The PDK used here is ASAP7 with modified .lib files: the timing, capacitance and power values were changed, while the .lef, .gds and wire RC files are unchanged. All results below are for the modified .lib, and differ from what the original PDK gives.

File: src/rtl/hack_mem_pkg.sv
// Shared definitions for the Hack data-memory arbiter: address map,
// widths and the CPU access target encoding.
package hack_mem_pkg;

  localparam int DATA_W = 16;
  localparam int CPU_AW = 15;
  localparam int RAM_AW = 14;
  localparam int SCR_AW = 13;

  localparam logic [CPU_AW-1:0] RAM_TOP  = 15'h3FFF;
  localparam logic [CPU_AW-1:0] SCR_BASE = 15'h4000;
  localparam logic [CPU_AW-1:0] SCR_TOP  = 15'h5FFF;
  localparam logic [CPU_AW-1:0] KBD_ADDR = 15'h6000;

  typedef enum logic [1:0] {
    TGT_RAM = 2'd0,
    TGT_SCR = 2'd1,
    TGT_KBD = 2'd2,
    TGT_INV = 2'd3
  } tgt_e;

endpackage

File: src/rtl/hack_addr_decode.sv
// Combinational decode of a CPU word address into its target and the
// word offset inside that target.
module hack_addr_decode
  import hack_mem_pkg::*;
(
  input  logic [CPU_AW-1:0] cpu_addr,
  output tgt_e              tgt,
  output logic [RAM_AW-1:0] offset
);

  always_comb begin
    tgt = TGT_INV;
    if (cpu_addr <= RAM_TOP) begin
      tgt = TGT_RAM;
    end else if (cpu_addr >= SCR_BASE && cpu_addr <= SCR_TOP) begin
      tgt = TGT_SCR;
    end else if (cpu_addr == KBD_ADDR) begin
      tgt = TGT_KBD;
    end
  end

  // Screen window starts at 0x4000, so its low 13 bits are already the offset.
  assign offset = cpu_addr[RAM_AW-1:0];

endmodule

File: src/rtl/hack_mem_arbiter.sv
// Steers CPU accesses to RAM / screen / keyboard and shares the single
// screen port with the video refresh reader, with 1-cycle read return.
module hack_mem_arbiter
  import hack_mem_pkg::*;
#(
  parameter int MAX_WAIT = 4,
  parameter int WAIT_W   = 4
) (
  input  logic              clk,
  input  logic              rst_n,
  input  logic              cpu_req,
  input  logic              cpu_we,
  input  logic [CPU_AW-1:0] cpu_addr,
  input  logic [DATA_W-1:0] cpu_wdata,
  output logic              cpu_gnt,
  output logic              cpu_rvalid,
  output logic [DATA_W-1:0] cpu_rdata,
  input  logic              vid_req,
  input  logic [SCR_AW-1:0] vid_addr,
  output logic              vid_gnt,
  output logic              vid_rvalid,
  output logic [DATA_W-1:0] vid_rdata,
  output logic              ram_en,
  output logic              ram_we,
  output logic [RAM_AW-1:0] ram_addr,
  output logic [DATA_W-1:0] ram_wdata,
  input  logic [DATA_W-1:0] ram_rdata,
  output logic              scr_en,
  output logic              scr_we,
  output logic [SCR_AW-1:0] scr_addr,
  output logic [DATA_W-1:0] scr_wdata,
  input  logic [DATA_W-1:0] scr_rdata,
  input  logic [DATA_W-1:0] kbd_in
);

  tgt_e              tgt;
  logic [RAM_AW-1:0] offset;

  hack_addr_decode u_decode (
    .cpu_addr (cpu_addr),
    .tgt      (tgt),
    .offset   (offset)
  );

  logic [WAIT_W-1:0] wait_q, wait_d;
  logic              cpu_rvalid_q, cpu_rvalid_d;
  logic              vid_rvalid_q, vid_rvalid_d;
  tgt_e              tag_q, tag_d;
  logic [DATA_W-1:0] kbd_q, kbd_d;

  logic cpu_scr, conflict, cpu_prio, cpu_rd, cpu_scr_xfer;

  // Handshake: a transfer happens in any cycle with req && gnt; requesters
  // hold req until granted, and gnt depends only on req, decode and wait_q.
  always_comb begin
    cpu_scr      = cpu_req && (tgt == TGT_SCR);
    conflict     = cpu_scr && vid_req;
    cpu_prio     = (wait_q == WAIT_W'(MAX_WAIT));
    cpu_gnt      = rst_n && cpu_req && (!conflict || cpu_prio);
    vid_gnt      = rst_n && vid_req && (!conflict || !cpu_prio);
    cpu_rd       = cpu_gnt && !cpu_we;
    cpu_scr_xfer = cpu_gnt && (tgt == TGT_SCR);

    ram_en    = cpu_gnt && (tgt == TGT_RAM);
    ram_we    = ram_en && cpu_we;
    ram_addr  = offset;
    ram_wdata = cpu_wdata;

    scr_en    = cpu_scr_xfer || vid_gnt;
    scr_we    = cpu_scr_xfer && cpu_we;
    scr_addr  = cpu_scr_xfer ? offset[SCR_AW-1:0] : vid_addr;
    scr_wdata = cpu_wdata;

    wait_d = wait_q;
    if (!cpu_req || cpu_gnt) begin
      wait_d = '0;
    end else if (cpu_scr && (wait_q < WAIT_W'(MAX_WAIT))) begin
      wait_d = wait_q + 1'b1;
    end

    cpu_rvalid_d = cpu_rd;
    vid_rvalid_d = vid_gnt;
    tag_d        = cpu_rd ? tgt : tag_q;
    kbd_d        = (cpu_rd && (tgt == TGT_KBD)) ? kbd_in : kbd_q;
  end

  always_ff @(posedge clk) begin
    if (!rst_n) begin
      wait_q       <= '0;
      cpu_rvalid_q <= 1'b0;
      vid_rvalid_q <= 1'b0;
      tag_q        <= TGT_INV;
      kbd_q        <= '0;
    end else begin
      wait_q       <= wait_d;
      cpu_rvalid_q <= cpu_rvalid_d;
      vid_rvalid_q <= vid_rvalid_d;
      tag_q        <= tag_d;
      kbd_q        <= kbd_d;
    end
  end

  // Gating with rst_n hides a read that was granted just before reset asserted.
  always_comb begin
    cpu_rvalid = rst_n && cpu_rvalid_q;
    vid_rvalid = rst_n && vid_rvalid_q;
    cpu_rdata  = '0;
    if (cpu_rvalid) begin
      case (tag_q)
        TGT_RAM: cpu_rdata = ram_rdata;
        TGT_SCR: cpu_rdata = scr_rdata;
        TGT_KBD: cpu_rdata = kbd_q;
        default: cpu_rdata = '0;
      endcase
    end
    vid_rdata = vid_rvalid ? scr_rdata : '0;
  end

endmodule
File: config.mk
export PLATFORM = asap7
export DESIGN_NAME = hack_mem_arbiter
export DESIGN_NICKNAME = d
export VERILOG_FILES = /design/src/rtl/hack_mem_pkg.sv /design/src/rtl/hack_addr_decode.sv /design/src/rtl/hack_mem_arbiter.sv
export SDC_FILE = /design/constraint.sdc
export NUM_CORES = 1
export LEC_CHECK = 0
export ABC_AREA = 1
export BC_NLDM_LIB_FILES = /design/modified/asap7sc7p5t_AO_RVT_FF_nldm_211120.lib /design/modified/asap7sc7p5t_INVBUF_RVT_FF_nldm_220122.lib /design/modified/asap7sc7p5t_OA_RVT_FF_nldm_211120.lib /design/modified/asap7sc7p5t_SIMPLE_RVT_FF_nldm_211120.lib /design/modified/asap7sc7p5t_SEQ_RVT_FF_nldm_220123.lib
export BUFFER_PORTS_ARGS = -buffer_cell BUFx2_ASAP7_75t_R
export CAP_MARGIN = 20
export CELL_PAD_IN_SITES_DETAIL_PLACEMENT = 1
export CELL_PAD_IN_SITES_GLOBAL_PLACEMENT = 1
export CORE_UTILIZATION = 31
export CORNER = BC
export DETAILED_ROUTE_END_ITERATION = 8
export PLACE_DENSITY = 0.93
export REMOVE_ABC_BUFFERS = 1
export SYNTH_ARGS = -nofsm -noshare
export SYNTH_HDL_FRONTEND = slang
export SYNTH_SLANG_ARGS = --single-unit
File: constraint.sdc
# times in ps, capacitances in fF
create_clock -name clk -period 305 [get_ports clk]
set_input_delay 45.75 -clock clk [delete_from_list [all_inputs] [get_ports clk]]
set_output_delay 45.75 -clock clk [all_outputs]
set_load 1 [all_outputs]
File: asap7_excerpts/config.mk
# From asap7/config.mk (excerpt)
# The design's config.mk overrides what is set with ?=.
export DONT_USE_CELLS          = *x1p*_ASAP7* *xp*_ASAP7*
export DONT_USE_CELLS          += SDF* ICG*
export IO_PLACER_H             ?= M4
export IO_PLACER_V             ?= M5
export MIN_ROUTING_LAYER       ?= M2
export MIN_CLK_ROUTING_LAYER   ?= M4
export MAX_ROUTING_LAYER       ?= M7
File: asap7_excerpts/tech.lef
# From asap7/lef/asap7_tech_1x_201209.lef (excerpt)
LAYER M1
  TYPE ROUTING ;
  DIRECTION VERTICAL ;
  PITCH 0.036 ;
  WIDTH 0.018 ;
END M1
LAYER M2
  TYPE ROUTING ;
  DIRECTION HORIZONTAL ;
  WIDTH 0.018 ;
  PITCH 0.045 0.036 ;
END M2
LAYER M3
  TYPE ROUTING ;
  DIRECTION VERTICAL ;
  PITCH 0.036 ;
  WIDTH 0.018 ;
END M3
LAYER M4
  TYPE ROUTING ;
  DIRECTION HORIZONTAL ;
  PITCH 0.048 ;
  WIDTH 0.024 ;
END M4
LAYER M5
  TYPE ROUTING ;
  DIRECTION VERTICAL ;
  PITCH 0.048 ;
  WIDTH 0.024 ;
END M5
LAYER M6
  TYPE ROUTING ;
  DIRECTION HORIZONTAL ;
  PITCH 0.064 ;
  WIDTH 0.032 ;
END M6
LAYER M7
  TYPE ROUTING ;
  DIRECTION VERTICAL ;
  PITCH 0.064 ;
  WIDTH 0.032 ;
  TYPE ROUTING ;
  DIRECTION VERTICAL ;
END M7
# From asap7/lef/asap7sc7p5t_28_R_1x_220121a.lef (excerpt)
SITE asap7sc7p5t
  CLASS CORE ;
  SIZE 0.054 BY 0.270 ;
END asap7sc7p5t
File: asap7_excerpts/setRC.tcl
# From asap7/setRC.tcl (excerpt)
# Resistance in kohm and capacitance in fF, per um of wire. Final timing uses extracted values instead.
set_layer_rc -layer M2 -resistance 4.62311E-02 -capacitance 1.84542E-01
set_layer_rc -layer M3 -resistance 3.63251E-02 -capacitance 1.53955E-01
set_layer_rc -layer M4 -resistance 2.03083E-02 -capacitance 1.89434E-01
set_layer_rc -layer M5 -resistance 1.93005E-02 -capacitance 1.71593E-01
set_layer_rc -layer M6 -resistance 1.18619E-02 -capacitance 1.76146E-01
set_layer_rc -layer M7 -resistance 1.25311E-02 -capacitance 1.47030E-01
set_wire_rc -signal -resistance 3.23151E-02 -capacitance 1.73323E-01
set_wire_rc -clock -resistance 5.13971E-02 -capacitance 1.44549E-01
File: asap7_excerpts/modified/cells.lib
/* Modified .lib (not the original ASAP7 values) */
/* Excerpt of the modified library that the flow read. Cells: for some kinds of gate, the type with
   the most total area after synthesis (run 1). Some cells of the worst setup path after synthesis
   (run 1) are included. Delay tables are given for some arcs of that path, cut to the rows and
   columns near its slews and loads. Where several tables fit an arc's edges, the slowest sets its
   delay; tables that set no delay on this path are left out. Further tables are examples, with
   their first few index points only. All files have the units and conditions of the first.
   Everything else is left out. */
/* /design/modified/asap7sc7p5t_AO_RVT_FF_nldm_211120.lib (modified) */
library (asap7sc7p5t_AO_RVT_FF_nldm_211120) {
  delay_model : table_lookup;
  capacitive_load_unit (1,ff);
  leakage_power_unit : "1pW";
  time_unit : "1ps";
  voltage_unit : "1V";
  nom_voltage : 0.77;
  lu_table_template (delay_template_7x7_x1) {
    variable_1 : input_net_transition;
    variable_2 : total_output_net_capacitance;
  }
  power_lut_template (power_template_7x7_x1) {
    variable_1 : input_transition_time;
    variable_2 : total_output_net_capacitance;
  }
  cell (AO21x1_ASAP7_75t_R) {
    area : 0.08748;
    pin (Y) {
      direction : output;
      function : "(A1 * A2) + (B)";
      timing () {
        related_pin : "B";
        timing_sense : positive_unate;
        timing_type : combinational;
        when : "(!A1 * A2)";
        cell_fall (delay_template_7x7_x1) {
          index_1 ("5, 10, 20, 40");
          index_2 ("0.72, 1.44, 2.88");
          values ( \
            "14.5363, 16.6538, 20.3325", \
            "15.6177, 17.7368, 21.4046", \
            "17.6436, 19.7838, 23.4737", \
            "20.7721, 22.994, 26.7598" \
          );
        }
      }
    }
    pin (A1) {
      direction : input;
      capacitance : 0.843211;
    }
    pin (A2) {
      direction : input;
      capacitance : 0.862475;
    }
    pin (B) {
      direction : input;
      capacitance : 0.86287;
    }
  }
  cell (AO31x2_ASAP7_75t_R) {
    area : 0.23328;
    leakage_power () {
      value : 229.607;
    }
    pin (Y) {
      direction : output;
      function : "(A1 * A2 * A3) + (B)";
      internal_power () {
        related_pin : "B";
        when : "(!A1 * !A2 * !A3)";
        rise_power (power_template_7x7_x1) {
          index_1 ("5, 10");
          index_2 ("1.44, 2.88, 5.76");
          values ( \
            "0.177666, 0.188503, 0.199898", \
            "0.165743, 0.174831, 0.186304" \
          );
        }
      }
    }
    pin (A1) {
      direction : input;
      capacitance : 1.68179;
    }
    pin (A2) {
      direction : input;
      capacitance : 1.57443;
    }
    pin (A3) {
      direction : input;
      capacitance : 1.56074;
    }
    pin (B) {
      direction : input;
      capacitance : 1.35452;
    }
  }
}
/* /design/modified/asap7sc7p5t_INVBUF_RVT_FF_nldm_220122.lib (modified) */
library (asap7sc7p5t_INVBUF_RVT_FF_nldm_211120) {
  lu_table_template (delay_template_7x7_x1) {
    variable_1 : input_net_transition;
    variable_2 : total_output_net_capacitance;
  }
  power_lut_template (power_template_7x7_x1) {
    variable_1 : input_transition_time;
    variable_2 : total_output_net_capacitance;
  }
  cell (BUFx2_ASAP7_75t_R) {
    area : 0.0729;
    leakage_power () {
      value : 141.775;
    }
    pin (Y) {
      direction : output;
      function : "A";
      internal_power () {
        related_pin : "A";
        rise_power (power_template_7x7_x1) {
          index_1 ("5, 10, 20");
          index_2 ("1.44, 2.88");
          values ( \
            "0.202776, 0.21203", \
            "0.196707, 0.204764", \
            "0.191553, 0.197183" \
          );
        }
      }
    }
    pin (A) {
      direction : input;
      capacitance : 0.69245;
    }
  }
  cell (BUFx3_ASAP7_75t_R) {
    area : 0.08748;
    pin (Y) {
      direction : output;
      function : "A";
      timing () {
        related_pin : "A";
        timing_sense : positive_unate;
        timing_type : combinational;
        cell_rise (delay_template_7x7_x1) {
          index_1 ("40, 80, 160");
          index_2 ("11.52, 23.04");
          values ( \
            "40.5953, 54.729", \
            "47.2591, 61.4776", \
            "55.7806, 69.9031" \
          );
        }
      }
    }
    pin (A) {
      direction : input;
      capacitance : 0.832216;
    }
  }
  cell (INVx1_ASAP7_75t_R) {
    area : 0.04374;
    leakage_power () {
      value : 47.6197;
    }
    pin (Y) {
      direction : output;
      function : "!A";
      timing () {
        related_pin : "A";
        timing_sense : negative_unate;
        timing_type : combinational;
        cell_fall (delay_template_7x7_x1) {
          index_1 ("10, 20");
          index_2 ("2.88, 5.76");
          values ( \
            "19.4422, 30.7366", \
            "24.5537, 36.3361" \
          );
        }
      }
    }
    pin (A) {
      direction : input;
      capacitance : 0.847808;
    }
  }
}
/* /design/modified/asap7sc7p5t_OA_RVT_FF_nldm_211120.lib (modified) */
library (asap7sc7p5t_OA_RVT_FF_nldm_211120) {
  lu_table_template (delay_template_7x7_x1) {
    variable_1 : input_net_transition;
    variable_2 : total_output_net_capacitance;
  }
  cell (OA21x2_ASAP7_75t_R) {
    area : 0.10206;
    leakage_power () {
      value : 126.681;
    }
    pin (Y) {
      direction : output;
      function : "(A1 * B) + (A2 * B)";
    }
    pin (A1) {
      direction : input;
      capacitance : 0.698743;
    }
    pin (A2) {
      direction : input;
      capacitance : 0.732794;
    }
    pin (B) {
      direction : input;
      capacitance : 0.719043;
    }
  }
  cell (OAI22x1_ASAP7_75t_R) {
    area : 0.1458;
    pin (Y) {
      direction : output;
      function : "(!A1 * !A2) + (!B1 * !B2)";
      timing () {
        related_pin : "A1";
        timing_sense : negative_unate;
        timing_type : combinational;
        when : "(!A2 * B1 * !B2)";
        cell_fall (delay_template_7x7_x1) {
          index_1 ("40, 80");
          index_2 ("0.72, 1.44");
          values ( \
            "13.4938, 15.8102", \
            "17.0141, 20.0603" \
          );
        }
      }
    }
    pin (A1) {
      direction : input;
      capacitance : 1.35333;
    }
    pin (A2) {
      direction : input;
      capacitance : 1.50876;
    }
    pin (B1) {
      direction : input;
      capacitance : 1.24796;
    }
    pin (B2) {
      direction : input;
      capacitance : 1.41166;
    }
  }
}
/* /design/modified/asap7sc7p5t_SIMPLE_RVT_FF_nldm_211120.lib (modified) */
library (asap7sc7p5t_SIMPLE_RVT_FF_nldm_250407) {
  lu_table_template (delay_template_7x7) {
    variable_1 : input_net_transition;
    variable_2 : total_output_net_capacitance;
  }
  cell (AND2x2_ASAP7_75t_R) {
    area : 0.08748;
    cell_leakage_power : 103.27;
    leakage_power () {
      value : 103.27;
    }
    pin (Y) {
      direction : output;
      function : "(A * B)";
      timing () {
        related_pin : "A";
        timing_sense : positive_unate;
        timing_type : combinational;
        cell_fall (delay_template_7x7) {
          index_1 ("5, 10");
          index_2 ("1.44, 2.88, 5.76");
          values ( \
            "23.5144, 27.1017, 33.1997", \
            "26.2188, 29.8063, 35.9116" \
          );
        }
      }
    }
    pin (A) {
      direction : input;
      capacitance : 0.588148;
    }
    pin (B) {
      direction : input;
      capacitance : 0.600091;
    }
  }
  cell (NAND2x1_ASAP7_75t_R) {
    area : 0.08748;
    cell_leakage_power : 73.0228;
    leakage_power () {
      value : 73.0228;
    }
    pin (Y) {
      direction : output;
      function : "(!A) + (!B)";
    }
    pin (A) {
      direction : input;
      capacitance : 1.14372;
    }
    pin (B) {
      direction : input;
      capacitance : 1.14538;
    }
  }
  cell (NAND2x2_ASAP7_75t_R) {
    area : 0.1458;
    pin (Y) {
      direction : output;
      function : "(!A) + (!B)";
      timing () {
        related_pin : "B";
        timing_sense : negative_unate;
        timing_type : combinational;
        cell_rise (delay_template_7x7) {
          index_1 ("40, 80, 160");
          index_2 ("2.88, 5.76, 11.52, 23.04");
          values ( \
            "25.3124, 33.9635, 47.5147, 70.3944", \
            "34.3335, 45.6923, 63.5003, 90.7981", \
            "47.6973, 62.7699, 86.3285, 122.267" \
          );
        }
      }
    }
    pin (A) {
      direction : input;
      capacitance : 2.22504;
    }
    pin (B) {
      direction : input;
      capacitance : 2.35507;
    }
  }
  cell (NOR2x1_ASAP7_75t_R) {
    area : 0.08748;
    cell_leakage_power : 53.2126;
    leakage_power () {
      value : 53.2126;
    }
    pin (Y) {
      direction : output;
      function : "(!A * !B)";
      timing () {
        related_pin : "A";
        timing_sense : negative_unate;
        timing_type : combinational;
        cell_rise (delay_template_7x7) {
          index_1 ("5, 10, 20");
          index_2 ("0.72, 1.44, 2.88");
          values ( \
            "6.72714, 8.60009, 12.2633", \
            "7.93548, 9.86821, 13.5498", \
            "9.49221, 11.7966, 15.8874" \
          );
        }
      }
    }
    pin (A) {
      direction : input;
      capacitance : 1.5579;
    }
    pin (B) {
      direction : input;
      capacitance : 1.57899;
    }
  }
  cell (OR2x2_ASAP7_75t_R) {
    area : 0.08748;
    cell_leakage_power : 196.51;
    leakage_power () {
      value : 196.51;
    }
    pin (Y) {
      direction : output;
      function : "(A) + (B)";
      timing () {
        related_pin : "A";
        timing_sense : positive_unate;
        timing_type : combinational;
        cell_rise (delay_template_7x7) {
          index_1 ("5, 10, 20");
          index_2 ("1.44, 2.88");
          values ( \
            "14.7122, 17.1382", \
            "16.3197, 18.7394", \
            "19.3495, 21.7691" \
          );
        }
      }
    }
    pin (A) {
      direction : input;
      capacitance : 0.608566;
    }
    pin (B) {
      direction : input;
      capacitance : 0.606365;
    }
  }
  cell (XNOR2x2_ASAP7_75t_R) {
    area : 0.16038;
    cell_leakage_power : 175.976;
    leakage_power () {
      value : 175.976;
    }
    pin (Y) {
      direction : output;
      function : "(A * B) + (!A * !B)";
      timing () {
        related_pin : "A";
        timing_sense : non_unate;
        timing_type : combinational;
        cell_rise (delay_template_7x7) {
          index_1 ("5, 10, 20");
          index_2 ("1.44, 2.88");
          values ( \
            "30.4809, 33.814", \
            "32.1793, 35.5203", \
            "35.152, 38.4887" \
          );
        }
      }
    }
    pin (A) {
      direction : input;
      capacitance : 1.47185;
    }
    pin (B) {
      direction : input;
      capacitance : 1.3795;
    }
  }
}
/* /design/modified/asap7sc7p5t_SEQ_RVT_FF_nldm_220123.lib (modified) */
library (asap7sc7p5t_SEQ_RVT_FF_nldm_220123) {
  lu_table_template (delay_template_7x7) {
    variable_1 : input_net_transition;
    variable_2 : total_output_net_capacitance;
  }
  power_lut_template (passive_power_template_7x1) {
    variable_1 : input_transition_time;
  }
  cell (DFFHQNx1_ASAP7_75t_R) {
    area : 0.2916;
    leakage_power () {
      value : 230.568;
    }
    pin (QN) {
      direction : output;
      function : "IQN";
      timing () {
        related_pin : "CLK";
        timing_sense : non_unate;
        timing_type : rising_edge;
        cell_rise (delay_template_7x7) {
          index_1 ("5, 10");
          index_2 ("1.44, 2.88");
          values ( \
            "34.861, 39.9809", \
            "36.3021, 41.4279" \
          );
        }
      }
    }
    pin (CLK) {
      direction : input;
      capacitance : 0.678613;
      internal_power () {
        when : "(!D * !QN)";
        fall_power (passive_power_template_7x1) {
          index_1 ("5, 10, 20");
          values ( \
            "0.664244, 0.658882, 0.65411" \
          );
        }
      }
    }
    pin (D) {
      direction : input;
      capacitance : 0.807755;
    }
    ff (IQN,IQNN) {
      clocked_on : "CLK";
      next_state : "!D";
    }
  }
}
# results with the modified .lib
Cells and area after synthesis (run 1), for the excerpt's cell types:

Instances and area
* DFFHQNx1: number 24, area of all instances 6.998 µm²
* BUFx2: number 56, area of all instances 4.082 µm²
* AO31x2: number 16, area of all instances 3.732 µm²
* NOR2x1: number 34, area of all instances 2.974 µm²
* AO21x1: number 31, area of all instances 2.712 µm²
* AND2x2: number 27, area of all instances 2.362 µm²
* INVx1: number 54, area of all instances 2.362 µm²
* OA21x2: number 23, area of all instances 2.347 µm²
* OAI22x1: number 7, area of all instances 1.021 µm²
* OR2x2: number 7, area of all instances 0.612 µm²
* NAND2x1: number 5, area of all instances 0.437 µm²
* BUFx3: number 2, area of all instances 0.175 µm²
* XNOR2x2: number 1, area of all instances 0.160 µm²
* NAND2x2: number 1, area of all instances 0.146 µm²
* types not in the excerpt (14): number 50, area of all instances 6.576 µm²
* all cells: number 338, area of all instances 36.698 µm²

Slew, load and delay along the worst setup path after synthesis (run 1):

OpenSTA, ideal clock, no wires.

* path kind: reg2out
* launch clock arrival: 0.0 ps

Arc by arc
* DFFHQNx1: timing arc CLK -> QN, transitions rise -> rise, slew at the input 0.0 ps, fanout 2, load 1.99 fF, arc delay 35.4 ps, output arrival 35.4 ps
* INVx1: timing arc A -> Y, transitions rise -> fall, slew at the input 19.4 ps, fanout 3, load 4.76 fF, arc delay 31.9 ps, output arrival 67.3 ps
* NAND2x2: timing arc B -> Y, transitions fall -> rise, slew at the input 45.3 ps, fanout 7, load 8.84 fF, arc delay 43.1 ps, output arrival 110.4 ps
* BUFx3: timing arc A -> Y, transitions rise -> rise, slew at the input 54.2 ps, fanout 10, load 15.55 fF, arc delay 47.9 ps, output arrival 158.3 ps
* OAI22x1: timing arc A1 -> Y, transitions rise -> fall, slew at the input 47.8 ps, fanout 1, load 0.86 fF, arc delay 14.7 ps, output arrival 173.0 ps
* AO21x1: timing arc B -> Y, transitions fall -> fall, slew at the input 17.4 ps, fanout 1, load 0.58 fF, arc delay 16.7 ps, output arrival 189.7 ps
* AND2x2: timing arc A -> Y, transitions fall -> fall, slew at the input 7.0 ps, fanout 1, load 1.00 fF, arc delay 23.5 ps, output arrival 213.1 ps

* data arrival time: 213.1 ps
* data required time: 259.2 ps
* slack: 46.1 ps

# results with the modified .lib
==> results of run 1 <==
cell usage after synthesis:
cell / count
BUFx12f: 3
OA211x2: 2
AND2x2: 27
AO21x1: 31
INVx6: 1
NOR3x1: 1
BUFx3: 2
NAND2x2: 1
AO21x2: 1
OA21x2: 23
NOR2x1: 34
NAND2x1: 5
AOI211x1: 1
BUFx2: 56
AO31x2: 16
OAI21x1: 4
OR4x1: 3
INVx2: 2
XNOR2x2: 1
BUFx4: 1
OR2x2: 7
AOI21x1: 16
BUFx6f: 1
INVx1: 54
NOR2x2: 13
DFFHQNx1: 24
OR3x2: 1
OAI22x1: 7
power by group through the flow:
| stage | Combinational [uW] | Clock (uW) | Sequential [uW] |
|---|---|---|---|
| after floorplan | 54.5 | 0 | 114 |
| after global placement | 102 | 0 | 114 |
| after detailed placement | 104 | 0 | 114 |
| after CTS | 111 | 66.8 | 110 |
| after global routing | 118 | 69.6 | 110 |
| final | 113 | 65.9 | 110 |
layer usage:
metal / vias up / GRT usage, % / share of wire (%)
M1: 1253 / - / -
M2: 1583 / 14.2 / 35
M3: 216 / 14.6 / 43
M4: 81 / 6.02 / 16
M5: 27 / 1.42 / 4.1
M6: 2 / 1.37 / 1.8
M7: - / 0 / 0
sequential cells by signal, indices dropped and copies added (netlist names):
register,flops
tag_q,2
kbd_q,16
vid_rvalid_q,1
wait_q,4
cpu_rvalid_q,1
repair_timing:
item                                    CTS  global route
gates resized for setup                  24             6
endpoints found under the setup margin   34            23
setup buffers                            11             4
pin swaps                                 3             7
cloned                                    1             1
metrics by stage:
step | utilization (%) | instances | cell area (um2)
2_1_floorplan | - | 275 | 31.4
3_3_place_gp | 38.8 | 510 | 45.4
3_5_place_dp | 38.8 | 510 | 45.4
4_1_cts | 40.6 | 525 | 47.6
5_1_grt | 41.3 | 530 | 48.4
6_report | 41.3 | 530 | 48.4
path summary, 6_finish.rpt:
check,end,from,slack (ps)
worst max-delay path,scr_addr[6],wait_q[2],-4
worst min-delay path,cpu_rvalid_q,cpu_we,15
worst min register to register,wait_q[3],wait_q[3],47
worst max register to register,kbd_q[8],wait_q[2],20
cells by family (layout without fill, tap and decap cells):
group / Yosys count / in the layout / share of synthesized area (%)
buf+inv: 120 / 232 / 21.5
compound gates: 101 / 101 / 34.5
simple gates: 92 / 92 / 24.5
flops: 24 / 24 / 19.1
xor+xnor: 1 / 1 / 0.437
layout make-up:
cell class	instances	area share [%]
clock buffers	3	0.632
inverters	57	5.45
multi-input cells	194	46.0
flip-flops and latches	24	14.5
well taps	80	4.82
repair buffers	172	28.5
placed cells by master, fill, tap and decap left out, types with 8 or more instances in the layout:
cell type,count
BUFx2,138
INVx1,52
NOR2x1,30
DFFHQNx1,21
AO31x2,16
AND2x2,26
NOR2x2,17
BUFx6f,8
AO21x1,31
OA21x2,23
BUFx3,23
AOI21x1,16
==> reports/qor.yml, run 1 <==
crit_chain: "INVx2 -> NAND2x2 -> OAI21x1 -> OAI21x1 -> NOR2x2 -> BUFx6f -> AO21x1 -> BUFx3"
synth_area_um2: 36.7
die_x_um: 12.9
grt-ovfl-total: 0
cts_max_level: 1
dpl_worst_slack_ps: 2.91
drt_first_iter_violations: 25
ys_seq_area_share_pct: 19.1
finalHoldViolations: 0
critPathMaxFanout: 6
ios: 196
drt-m2-wl_um: 375
critPathLaunchType: "register"
postSynthAreaPerCell_um2: 0.109
wl_m4_um: 179
whs_ps: 14.6
status: "finished, violations left"
io_buffer_count: 147
synth_top_cell_by_area: "DFFHQNx1"
clock_path_buffers: 2
cellInternalPower_uw: 183
cts_tree: "built"
routed_via_density: 5.97
synthDistinctLibCells: 28
cpLargestDelayFamily: "buffers and inverters"
fp.dieArea_um2: 166
cp.depth: 8
grt_use_total_pct: 7.56
root_buffer: "BUFx4"
multiInputGateArea_um2: 22.3
cpPeakStageDelay_ps: 44
path_class: "register to primary output"
setup_tns_ps: -35.9
hold_buffers: 0
worst_slack_ps: -4.02
wl_per_cell_um: 2.05
power.share.clock_pct: 22.8
max_freq_mhz: 3240
cp_data_arrival_time_ps: 263
drc: 0
p_sw_share_pct: 36.5
drive_gt1_share_pct: 62.7
worstSetupEndpointType: "primary output"
power_uw: 289
fin_crit_ps: 309
grt_pass1_wl_mm: 1.62
failed_checks: "setup timing"
initial_core_util_pct: 31.3
num_vias: 3162
critical_path_buf_inv_count: 3
yosysWarnings: 1
drtPass1Iterations: 2
core.rowCount: 40
final_max_slew_viol_count: 0
worst_slew_pin_slew_ps: 97.3
crit_path_top_delay_cell: "DFFHQNx1"
wl_m3_um: 464
p_per_area_nw_per_um2: 5960
post-route-period-util_pct: 101
p_leak_uw: 0.0460
seqPwrFrac_pct: 38.0
min_path_type: "input port to register"
cp.required_ps: 259
fillerInstances: 809
area_delta_synth_final_pct: 31.9
p_switching_uw: 105
dpl.hpwl_um: 854
fin_skew_ps: 4.04
netlist.area_leader.share_pct: 19.1
yosys-top-cells-area: "DFFHQNx1, BUFx2, AO31x2, NOR2x1, AO21x1"
synth-seq-cells: 24
wl_mm: 1.09
antenna_left: 0
core_area_um2: 117
grt_max_degree: 25
grt_pass1_vias: 3301
synth_cells: 338
fp.dieH_um: 12.9
worstHoldPathCells: 2
irDropWorstVdd_v: 0.00185
relSlewSlack_pct: 69.6
setup_viol: 12
r2r_cells: 10
rsz0062_at_grt: "true"
cts_buffers: 3
clock_latency_ps: 59
fin_nets: 549
antenna_cells: 0
regArea_um2: 7.04
p_comb_share_pct: 39.2
gp_congestion: 0.591
cts.sinks: 24
clk_pin_slew_worst_paths_ps: 32
crit_path_frequent_cell: "OAI21x1"
maxCapViolCount: 0
(Power assumes the default switching activity.)
==> run 2, diff against run 1 <==
--- a/config.mk
+++ b/config.mk
@@ -7,7 +7,7 @@
 export LEC_CHECK = 0
 export ABC_AREA = 1
 export BC_NLDM_LIB_FILES = /design/modified/asap7sc7p5t_AO_RVT_FF_nldm_211120.lib /design/modified/asap7sc7p5t_INVBUF_RVT_FF_nldm_220122.lib /design/modified/asap7sc7p5t_OA_RVT_FF_nldm_211120.lib /design/modified/asap7sc7p5t_SIMPLE_RVT_FF_nldm_211120.lib /design/modified/asap7sc7p5t_SEQ_RVT_FF_nldm_220123.lib
-export BUFFER_PORTS_ARGS = -buffer_cell BUFx2_ASAP7_75t_R
+export BUFFER_PORTS_ARGS = -buffer_cell BUFx4_ASAP7_75t_R
 export CAP_MARGIN = 20
 export CELL_PAD_IN_SITES_DETAIL_PLACEMENT = 1
 export CELL_PAD_IN_SITES_GLOBAL_PLACEMENT = 1
# results with the modified .lib
==> run 2 against run 1 <==
The run still ends with setup timing unresolved. Die area stayed put. Clock power is 13% higher. Clock skew decreased by 0.59 ps. First-iteration DRC count down 36%. Non-clock buffer count is 10 higher. Critical path depth unchanged. Fmax fell by 1.5%. Sequential power about the same. Clock-buffer cell count grew 1. Global-route usage rose by 0.52 points. Critical endpoint is now scr_addr[1].
==> reports/qor.yml, run 2 (synthesis gave the netlist of run 1 again) <==
grt_use_total_pct: 8.08  # +0.52 points
cp-startpoint: "wait_q[2]"
grt_pass1_vias: 3372  # +2.2%
hold_path.startpoint: "cpu_addr[14]"
grt_most_used_layer: "M3"
fp.dieArea_um2: 166  # unchanged
reg.largest.list: "kbd_q: 16 flops, wait_q: 4 flops, tag_q: 2 flops"
drt-m2-wl_um: 380  # +1.3%
num_vias: 3120  # -1.3%
post-route-period-util_pct: 103  # +1.5 points
maxCapViolCount: 0  # unchanged
io_buffer_count: 147  # unchanged
m3_usage_pct: 16.2  # +1.5 points
routed_via_density: 5.77  # -3.3%
drive_gt1_share_pct: 63.3  # +0.67 points
clock_latency_ps: 60  # about the same
final_cell_mix: "BUFx4, INVx1, AO21x1"
clk_pin_slew_worst_paths_ps: 32  # about the same
cts_tree: "built"
status: "finished, violations left"
wl_mm: 1.13  # +4.0%
top_register: "kbd_q"
p_per_area_nw_per_um2: 5920  # -0.72%
relSlewSlack_pct: 70.7  # +1.1 points
hold_buffers: 0  # unchanged
cts_max_level: 1  # unchanged
worstHoldPathCells: 2  # unchanged
largest_reg_flops: 16  # unchanged
worstSetupEndpointType: "primary output"
grt-ovfl-total: 0  # unchanged
rr_startpoint: "wait_q[2]"
die_x_um: 12.9  # unchanged
cp.required_ps: 259  # about the same
fillerInstances: 799  # -1.2%
critPathMaxFanout: 6  # unchanged
fin_skew_ps: 3.45  # -0.591 ps
final_max_slew_viol_count: 0  # unchanged
use_m4_pct: 6.53  # +0.51 points
antenna_left: 0  # unchanged
rsz0062_at_grt: "true"
r2r_cells: 11  # +1
wl_m4_um: 180  # +0.56%
wl_m3_um: 501  # +8.0%
finalHoldViolations: 0  # unchanged
wl_per_cell_um: 2.09  # +1.8%
cts.sinks: 24  # unchanged
fp.dieH_um: 12.9  # unchanged
cts_buffers: 3  # unchanged
fin_crit_ps: 314  # +4.64 ps
whs_ps: 19.3  # +4.71 ps
area_delta_synth_final_pct: 47.7
drt_first_iter_violations: 16  # -36%
grt_max_degree: 18  # -28%
cp_data_arrival_time_ps: 268  # +5 ps
drtPass1Iterations: 2  # unchanged
max_freq_mhz: 3190  # -1.5%
power_uw: 321  # +11%
worst_slew_pin_slew_ps: 93.7  # -3.59 ps
drc: 0  # unchanged
p_leak_uw: 0.0568  # +23%
layout.cells.most_common: "BUFx4"
path_class: "register to primary output"
setup_viol: 20  # +8
clock_path_buffers: 2  # unchanged
m2_usage_pct: 14.6  # +0.33 points
grt_pass1_wl_mm: 1.71  # +5.8%
dpl.hpwl_um: 898  # +5.2%
critPathLaunchType: "register"
core.rowCount: 40  # unchanged
irDropWorstVdd_v: 0.00241  # +30%
min_path_type: "input port to register"
core_area_um2: 117  # unchanged
worst_slack_ps: -8.66  # -4.64 ps
failed_checks: "setup timing"
root_buffer: "BUFx4"
fin_nets: 559  # +1.8%
antenna_cells: 0  # unchanged
initial_core_util_pct: 31.3  # unchanged
ios: 196  # unchanged
gp_congestion: 0.579  # -2.0%
-- run 2: changes by cell type in the layout (fill, tap and decap cells not counted), moves of 5 or more --
cell	delta
BUFx2	-136
BUFx3	-5
BUFx4	+122
BUFx6f	+7
BUFx4f	+23
-- run 2: cell type report --
class	count	area, um2	area share [%]
inverter	57	2.64	4.87
multi-input combinational	194	22.3	41.1
sequential	24	7.03	13.0
timing repair buffer	182	19.5	36.0
clock buffer	4	0.423	0.780
tap	80	2.33	4.30
-- run 2: power breakdown --
| group | internal, uW | leakage (uW) | switching [uW] |
|---|---|---|---|
| clock network | 28.6 | 0.000514 | 46.0 |
| logic | 74.8 | 0.0503 | 62.1 |
| registers | 108 | 0.00604 | 1.16 |
| total | 212 | 0.0568 | 109 |
-- run 2: metal layers --
metal  vias to the layer above  share of wire (%)
M1                        1274                  -
M2                        1551                 34
M3                         187                 44
M4                          79                 16
M5                          27                4.2
M6                           2                1.8
M7                           -                  0
-- run 2: path summary, 6_finish.rpt --
| kind | to | slack (ps) |
|---|---|---|
| worst max-delay path | scr_addr[1] | -9 |
| worst min-delay path | tag_q[0] | 19 |
| worst max register to register | kbd_q[0] | 11 |
| worst min register to register | wait_q[3] | 44 |
-- run 2: metrics by stage --
step                      cell area, um2  setup WS, ps  std cells  TNS (ps)  utilization (%)
final                               54.2         -8.66        541      -107             46.2
after global routing                54.2         -17.6        541      -290             46.2
after CTS                           53.6         -13.4        537      -167             45.7
after detailed placement            50.5         -2.63        516     -2.63             43.1
after global placement              50.5          2.72        516         0             43.1
after floorplan                     31.4          11.4        275         0                -
-- run 2: worst max-delay path, cell delays in order, from the launching register on --
cell      delay, ps
DFFHQNx1         44
INVx2            15
NAND2x1          21
OAI21x1          13
OAI21x1          25
NOR2x2           22
BUFx6f           28
AO21x1           18
BUFx4f           19
-- run 2: what timing repair did --
item | in CTS | in global routing
pin swaps | 18 | 15
cloned | 4 | 2
resized for setup | 44 | 9
setup buffers | 13 | 2
endpoints found under the setup margin | 33 | 48
